[config.mk]
export PLATFORM = asap7
export DESIGN_NAME = dmem_access_ctrl_flat
export DESIGN_NICKNAME = d
export VERILOG_FILES = /design/src/rtl/dmem_access_ctrl_if.sv /design/src/rtl/dmem_access_ctrl.sv /design/src/flat_wrapper.sv
export SDC_FILE = /design/constraint.sdc
export NUM_CORES = 1
export LEC_CHECK = 0
export ABC_AREA = 1
export CAP_MARGIN = 20
export CORE_ASPECT_RATIO = 0.9
export CORE_MARGIN = 1.2
export CORE_UTILIZATION = 39
export CORNER = TC
export DETAILED_ROUTE_END_ITERATION = 8
export DONT_BUFFER_PORTS = 1
export GPL_TIMING_DRIVEN = 0
export MAX_ROUTING_LAYER = M5
export SLEW_MARGIN = 20
export SYNTH_ARGS = -nofsm -noshare
export SYNTH_HDL_FRONTEND = slang
export SYNTH_SLANG_ARGS = --single-unit
export TNS_END_PERCENT = 1
[constraint.sdc]
# times in ps, capacitances in fF
create_clock -name clk -period 795 [get_ports clk]
set_input_delay 238.5 -clock clk [delete_from_list [all_inputs] [get_ports clk]]
set_output_delay 238.5 -clock clk [all_outputs]
set_load 1 [all_outputs]
[src/rtl/dmem_access_ctrl_if.sv]
// Data-memory bus between the MEM-stage access controller (master) and memory (slave).
// Protocol: bus_req is held high with stable bus_we/bus_addr/bus_be/bus_wdata until the
// slave returns a one-cycle bus_ack (bus_rdata valid with it); at most one request is in flight.
interface dmem_access_ctrl_if;
  logic        bus_req;
  logic        bus_we;
  logic [31:0] bus_addr;
  logic [3:0]  bus_be;
  logic [31:0] bus_wdata;
  logic        bus_ack;
  logic [31:0] bus_rdata;

  modport master (
    output bus_req, bus_we, bus_addr, bus_be, bus_wdata,
    input  bus_ack, bus_rdata
  );

  modport slave (
    input  bus_req, bus_we, bus_addr, bus_be, bus_wdata,
    output bus_ack, bus_rdata
  );
endinterface

[src/rtl/dmem_access_ctrl.sv]
// MEM-stage load/store sequencer: issues one bus request per op, stalls the pipe meanwhile,
// builds store lanes, extends load data and flags misalignment and ack timeouts.
module dmem_access_ctrl #(
  parameter int unsigned TIMEOUT = 255
) (
  input  logic        clk,
  input  logic        reset,
  input  logic        op_valid,
  input  logic        op_we,
  input  logic [1:0]  op_size,
  input  logic        op_sign,
  input  logic [31:0] op_addr,
  input  logic [31:0] op_wdata,
  input  logic        flush,
  output logic        stall,
  output logic        done,
  output logic        ld_valid,
  output logic [31:0] ld_data,
  output logic        adel,
  output logic        ades,
  output logic        bus_err,
  output logic [1:0]  state_dbg,
  dmem_access_ctrl_if.master bus
);

  localparam logic [1:0] IDLE = 2'd0;
  localparam logic [1:0] REQ  = 2'd1;
  localparam logic [1:0] DONE = 2'd2;
  localparam logic [1:0] ERR  = 2'd3;

  localparam logic [7:0] TO_LIM = 8'(TIMEOUT);

  logic [1:0]  state;
  logic        lat_we;
  logic [1:0]  lat_size;
  logic        lat_sign;
  logic [1:0]  lat_a;
  logic [7:0]  cnt;
  logic        drop;
  logic        req_q;
  logic [31:0] addr_q;
  logic [3:0]  be_q;
  logic [31:0] wdata_q;

  logic        accept;
  logic        misaligned;
  logic [3:0]  be_calc;
  logic [31:0] wdata_calc;
  logic [31:0] shifted;
  logic [31:0] ext_data;
  logic        timeout_hit;

  assign accept = (state == IDLE) && op_valid && !flush;

  always_comb begin
    misaligned = 1'b0;
    be_calc    = 4'b1111;
    wdata_calc = op_wdata;
    case (op_size)
      2'b00: begin
        be_calc    = 4'b0001 << op_addr[1:0];
        wdata_calc = {4{op_wdata[7:0]}};
      end
      2'b01: begin
        misaligned = op_addr[0];
        be_calc    = op_addr[1] ? 4'b1100 : 4'b0011;
        wdata_calc = {2{op_wdata[15:0]}};
      end
      default: misaligned = |op_addr[1:0];
    endcase
    if (!op_we) be_calc = 4'b1111;
  end

  // Lane select uses the offset latched at accept, not the live op_addr.
  assign shifted = bus.bus_rdata >> {lat_a, 3'b000};

  always_comb begin
    ext_data = shifted;
    case (lat_size)
      2'b00:   ext_data = {{24{lat_sign & shifted[7]}}, shifted[7:0]};
      2'b01:   ext_data = {{16{lat_sign & shifted[15]}}, shifted[15:0]};
      default: ext_data = shifted;
    endcase
  end

  assign timeout_hit = !bus.bus_ack && ((cnt + 8'd1) == TO_LIM);

  always_ff @(posedge clk or negedge reset) begin
    if (!reset) begin
      state    <= IDLE;
      lat_we   <= 1'b0;
      lat_size <= 2'b00;
      lat_sign <= 1'b0;
      lat_a    <= 2'b00;
      cnt      <= 8'd0;
      drop     <= 1'b0;
      req_q    <= 1'b0;
      addr_q   <= 32'd0;
      be_q     <= 4'd0;
      wdata_q  <= 32'd0;
      ld_data  <= 32'd0;
      bus_err  <= 1'b0;
    end else begin
      bus_err <= 1'b0;
      case (state)
        IDLE: begin
          cnt  <= 8'd0;
          drop <= 1'b0;
          if (accept) begin
            lat_we   <= op_we;
            lat_size <= op_size;
            lat_sign <= op_sign;
            lat_a    <= op_addr[1:0];
            if (misaligned) begin
              state <= ERR;
            end else begin
              addr_q  <= {op_addr[31:2], 2'b00};
              be_q    <= be_calc;
              wdata_q <= wdata_calc;
              req_q   <= 1'b1;
              state   <= REQ;
            end
          end
        end
        REQ: begin
          cnt <= cnt + 8'd1;
          if (flush) drop <= 1'b1;
          if (bus.bus_ack) begin
            req_q <= 1'b0;
            cnt   <= 8'd0;
            drop  <= 1'b0;
            // A flushed access still completes on the bus but leaves no trace.
            if (drop || flush) begin
              state <= IDLE;
            end else begin
              if (!lat_we) ld_data <= ext_data;
              state <= DONE;
            end
          end else if (timeout_hit) begin
            req_q   <= 1'b0;
            bus_err <= 1'b1;
            cnt     <= 8'd0;
            drop    <= 1'b0;
            state   <= IDLE;
          end
        end
        default: state <= IDLE;
      endcase
    end
  end

  assign stall     = op_valid && !flush && (state != DONE) && (state != ERR);
  assign done      = (state == DONE) && !flush;
  assign ld_valid  = done && !lat_we;
  assign adel      = (state == ERR) && !flush && !lat_we;
  assign ades      = (state == ERR) && !flush && lat_we;
  assign state_dbg = state;

  assign bus.bus_req   = req_q;
  assign bus.bus_we    = lat_we;
  assign bus.bus_addr  = addr_q;
  assign bus.bus_be    = be_q;
  assign bus.bus_wdata = wdata_q;

endmodule

[src/flat_wrapper.sv]
// flat-port wrapper written by rule: the top's interface ports become plain ports
module dmem_access_ctrl_flat 
#(
  parameter int unsigned TIMEOUT = 255
)
  (clk, reset, op_valid, op_we, op_size, op_sign, op_addr, op_wdata, flush, stall, done, ld_valid, ld_data, adel, ades, bus_err, state_dbg, bus_bus_req, bus_bus_we, bus_bus_addr, bus_bus_be, bus_bus_wdata, bus_bus_ack, bus_bus_rdata);
  dmem_access_ctrl_if bus_i ();
  input  logic clk;
  input  logic reset;
  input  logic op_valid;
  input  logic op_we;
  input  logic [1:0] op_size;
  input  logic op_sign;
  input  logic [31:0] op_addr;
  input  logic [31:0] op_wdata;
  input  logic flush;
  output logic stall;
  output logic done;
  output logic ld_valid;
  output logic [31:0] ld_data;
  output logic adel;
  output logic ades;
  output logic bus_err;
  output logic [1:0] state_dbg;
  output wire logic [$bits(bus_i.bus_req)-1:0] bus_bus_req;
  output wire logic [$bits(bus_i.bus_we)-1:0] bus_bus_we;
  output wire logic [$bits(bus_i.bus_addr)-1:0] bus_bus_addr;
  output wire logic [$bits(bus_i.bus_be)-1:0] bus_bus_be;
  output wire logic [$bits(bus_i.bus_wdata)-1:0] bus_bus_wdata;
  input wire logic [$bits(bus_i.bus_ack)-1:0] bus_bus_ack;
  input wire logic [$bits(bus_i.bus_rdata)-1:0] bus_bus_rdata;
  assign bus_bus_req = bus_i.bus_req;
  assign bus_bus_we = bus_i.bus_we;
  assign bus_bus_addr = bus_i.bus_addr;
  assign bus_bus_be = bus_i.bus_be;
  assign bus_bus_wdata = bus_i.bus_wdata;
  assign bus_i.bus_ack = bus_bus_ack;
  assign bus_i.bus_rdata = bus_bus_rdata;
  dmem_access_ctrl #(.TIMEOUT(TIMEOUT)) u_core (.clk(clk), .reset(reset), .op_valid(op_valid), .op_we(op_we), .op_size(op_size), .op_sign(op_sign), .op_addr(op_addr), .op_wdata(op_wdata), .flush(flush), .stall(stall), .done(done), .ld_valid(ld_valid), .ld_data(ld_data), .adel(adel), .ades(ades), .bus_err(bus_err), .state_dbg(state_dbg), .bus(bus_i));
endmodule
# After elaboration in Yosys (flattened, before gate mapping)
# Cells that the tools add are included.
[classes]
addsub = 1
eq_ne = 12
n_shift = 2
mux = 27
bitwise_logic = 5
reduce_logical = 26
[op_table]
columns = ["operator", "n"]
rows = [
  ["$pmux 32 s2", 2],
  ["$shr 32x5->32", 1],
  ["$mux 8", 2],
  ["$pmux 8 s2", 1],
  ["$logic_and 1x1->1", 11],
  ["$mux 1", 10],
  ["$mux 2", 5],
  ["$add 8x1->8 const B", 1],
  ["$eq 8x8->1 const B", 1],
  ["$mux 4", 2],
  ["$pmux 4 s2", 1],
  ["$reduce_and 4->1", 2],
  ["$eq 2x1->1 const B", 3],
  ["$logic_not 2->1", 3],
  ["$ne 2x2->1 const B", 3],
  ["$pmux 1 s2", 3],
  ["$reduce_and 2->1", 3],
  ["$eq 2x2->1 const B", 2],
  ["$ne 4x3->1 const B", 1],
  ["$pmux 2 s2", 1],
  ["$shl 1x2->4 const A", 1],
  ["$logic_not 1->1", 3],
  ["$ne 3x2->1 const B", 1],
  ["$not 1->1", 3],
  ["6 further kinds", 7],
]
[totals]
reg_bits = 117
out_inout_bits = 110

# Depth between registers and ports, before layout
[depth]
depth_word = 6
depth_mapped = 10
ltp_nobuf = 8

# Worst setup path after synthesis
# Ideal clock, no wire load.
[synth_timing]
kind = "input -> output"
startpoint = "in flush"
endpoint = "out ld_valid"
arrival_ps = 302.1
required_ps = 556.5
setup_slack_ps = 254.4
stages = 3
path_buffers = 0
cell_sequence = "INVx2 AND3x1 AND2x2"
[synth_via]
elab_chain_len = 3
[synth_lines]
columns = ["element", "line_no", "text"]
rows = [
  ["start: declaration", "flat_wrapper.sv:16", "input logic flush;"],
  ["$logic_not 1->1", "dmem_access_ctrl.sv:153", "assign done = (state == DONE) && !flush;"],
  ["$logic_and 1x1->1", "dmem_access_ctrl.sv:153", ""],
  ["net done", "flat_wrapper.sv:18", "output logic done;"],
  ["$logic_and 1x1->1", "dmem_access_ctrl.sv:154", "assign ld_valid = done && !lat_we;"],
  ["end: declaration", "flat_wrapper.sv:19", "output logic ld_valid;"],
]
# The timed path passes the listed nets, and every way through them passes these cells.

# Final worst setup path
# Same ends and word-level chain as after synthesis.

==> flow_metrics.tcl <==
set metrics [dict create \
    worst_setup_path_end_kind "output pin" \
    crit_required_ps 557 \
    rr_startpoint "u_core.lat_a[0]" \
    grt_overflow 0 \
    drtPass1Iterations 4 \
    synth_compound_area_share_pct 24.29 \
    whs_ps 57.32 \
    cts_root_buf "BUFx4" \
    wl_mm 2.385 \
    clock_sinks 117 \
    rr_worst_depth 9 \
    max_slew.worst_pin.slew_ps 154.0 \
    synth-simple-area-share_pct 16.87 \
    dp_cells 933 \
    nFillCells 1355 \
    drc 0 \
    finalCriticalPeriod_ps 545.6 \
    place.gp.congestion 0.6073 \
    cap_violations 0 \
    period_share_pct 68.63 \
    cts_max_level 4 \
    syn_area_um2 95.51 \
    crit_chain "INVx2 -> AND3x1 -> AND2x2" \
    ys_ff_latch 117 \
    synth_fa_ha_area_share_pct 0 \
    clkSlewWorstSetupHoldPaths_ps 15 \
    worst_setup_path_start_kind "input port" \
    synthDistinctLibCells 38 \
    dieArea_um2 325.9 \
    cp_slowest_cell "AND3x1" \
    dp_hpwl_mm 1.811 \
    yosys.area.top_type "DFFASRHQNx1" \
    grt_pass1_vias 6107 \
    fin_tns_setup_ps 0 \
    rsz0062_at_grt "false" \
    synth_comb_area_leader "compound AO/OA/AOI/OAI gates" \
    clk_latency_ps 83 \
    vias_per_cell 6.897 \
    num_vias 6656 \
    start_util_pct 39.91 \
    finClkSkew_ps 5.209 \
    slew_violations 0 \
    final_hold_viol_count 0 \
    grt_max_degree 118 \
    track_usage_pct 11.28 \
    async_flop_share_pct 100.0 \
    numCtsBuffers 17 \
    die_height_um 17.25 \
    num_rows 54 \
    area_growth_pct 14.00 \
    coreArea_um2 239.3 \
    setup_viol 0 \
    ff2ff_setup_slack_ps 490 \
    postCtsSetupBuffers 0 \
    ant_nets 0 \
    drt_iter0_markers 193 \
    grt_pass1_wl_mm 3.535 \
    yosysWarnings 1 \
    slew_headroom_pct 51.86 \
    status "finished, final reports clean" \
    clock_path_buffers 2 \
    post_drt_wl_per_cell_um 2.472 \
    r2r-end "u_core.ld_data[28]" \
    arrival_ps 307 \
    placement.io_buffers 0 \
    postCtsResizedCells 0 \
    p_leak_nw 72.37 \
    cp_max_fo 6 \
    layout.cells.non_filler 965 \
    hp-class "flop to flop" \
    ys_seq_area_share_pct 46.44 \
    synthDominantCellAreaShare_pct 46.44 \
    pin_count 215 \
    hold_buffers 0 \
    post-synth-top-count-cell "INVx1" \
    nNetsFinal 949 \
    postSynthCellCount 708 \
    synth_common_cells "INVx1 (148), DFFASRHQNx1 (117), NOR2x1 (75), AO21x1 (68), OA21x2 (53)" \
    fmax_ghz 1.833 \
    postSynthAreaPerCell_um2 0.1349 \
    worstSetupPathType "input port to output pin" \
    n_antenna_cell 0 \
    critical_path.max_stage_delay_ps 33 \
    die_w_um 18.90 \
    layout-drive-gt1-share_pct 21.82 \
    worstHoldEndpoint "u_core.ld_data[15]" \
    power_density_mw_per_mm2 7378 \
    synthFlopType "DFFASRHQNx1" \
    hold_path_depth 1 \
    ir_drop_mv 2.648 \
    synth_area_leaders "DFFASRHQNx1 (46%), NOR2x1 (6.9%), INVx1 (6.8%)" \
    worstHoldStart "u_core.ld_data[15]" \
    cts_tree "done" \
    synth_xor_area_share_pct 0.6717 \
]
## routing by layer
metal  GRT usage, %  vias to the layer above  routed length, um
M4            4.257                      143                265
M2            20.04                     3687                947
M1                -                     2415                  -
M7                -                        -                  0
M5            4.325                        0                187
M3            14.59                      411                984
M6                -                        0                  0
## stage by stage
| step | area (um^2) | util [%] | setup slack, ps | power [mW] |
|---|---|---|---|---|
| floorplan | 100.6 | - | 254.4 | 0.5730 |
| global placement | 103.8 | 43.36 | 248.6 | 0.6138 |
| detailed placement | 103.8 | 43.36 | 248.4 | 0.6159 |
| CTS | 108.9 | 45.49 | 248.4 | 0.8104 |
| global route | 108.9 | 45.49 | 245.7 | 0.8350 |
| finish | 108.9 | 45.49 | 249.4 | 0.8033 |
## critical path, delay by kind of cell
kind                   cells  cell delay, ps
buffers and inverters      1              11
AND/OR/NAND/NOR            2              57
## cells in the final DEF, fill, tap and decap left out, types with 18 or more instances in the layout
master / count
BUFx2: 25
INVx1: 148
BUFx10: 18
OA211x2: 24
AOI22x1: 24
DFFASRHQNx1: 117
TIEHIx1: 117
NOR2x1: 75
AO21x1: 68
NAND2x1: 47
OA21x2: 53
## sequential cells by signal, summed over array words and instances, names as in the netlist
register	count
u_core.bus_err	1
u_core.lat_sign	1
u_core.lat_a	2
u_core.state_dbg	2
u_core.bus.bus_req	1
u_core.bus.bus_wdata	32
u_core.bus.bus_we	1
u_core.lat_size	2
u_core.drop	1
u_core.bus.bus_addr	30
u_core.ld_data	32
u_core.bus.bus_be	4
u_core.cnt	8
## where the power goes
group	switching (mW)	total, mW	internal [mW]
logic	0.163	0.292	0.129
registers	0.0416	0.316	0.275
clock network	0.0843	0.195	0.111
total	0.289	0.803	0.514
## final cells by class
type                       instances  area (um^2)  share of cell area (%)
tap                              108        3.149                   2.892
sequential                       117        44.35                   40.73
clock inverter                    12        1.152                   1.058
tie                              119        5.205                   4.780
buffer                            45        4.126                   3.790
multi-input combinational        389        39.95                   36.69
clock buffer                      20        3.951                   3.629
inverter                         155        6.998                   6.427
## cell families after synthesis
kind of cell           after synthesis
buffers and inverters              200
flip-flops                         117
XOR/XNOR                             4
AND/OR/NAND/NOR                    175
other                                2
AO/OA/AOI/OAI                      210
## how the worst max path moves through the flow
| stage | startpoint | endpoint |
|---|---|---|
| 3_5_place_dp | flush | ld_valid |
| 6_report | flush | ld_valid |
| 3_3_place_gp | flush | ld_valid |
| 2_1_floorplan | flush | ld_valid |
| 5_1_grt | flush | ld_valid |
| 4_1_cts | flush | ld_valid |
Power figures use the tool's default switching activity.
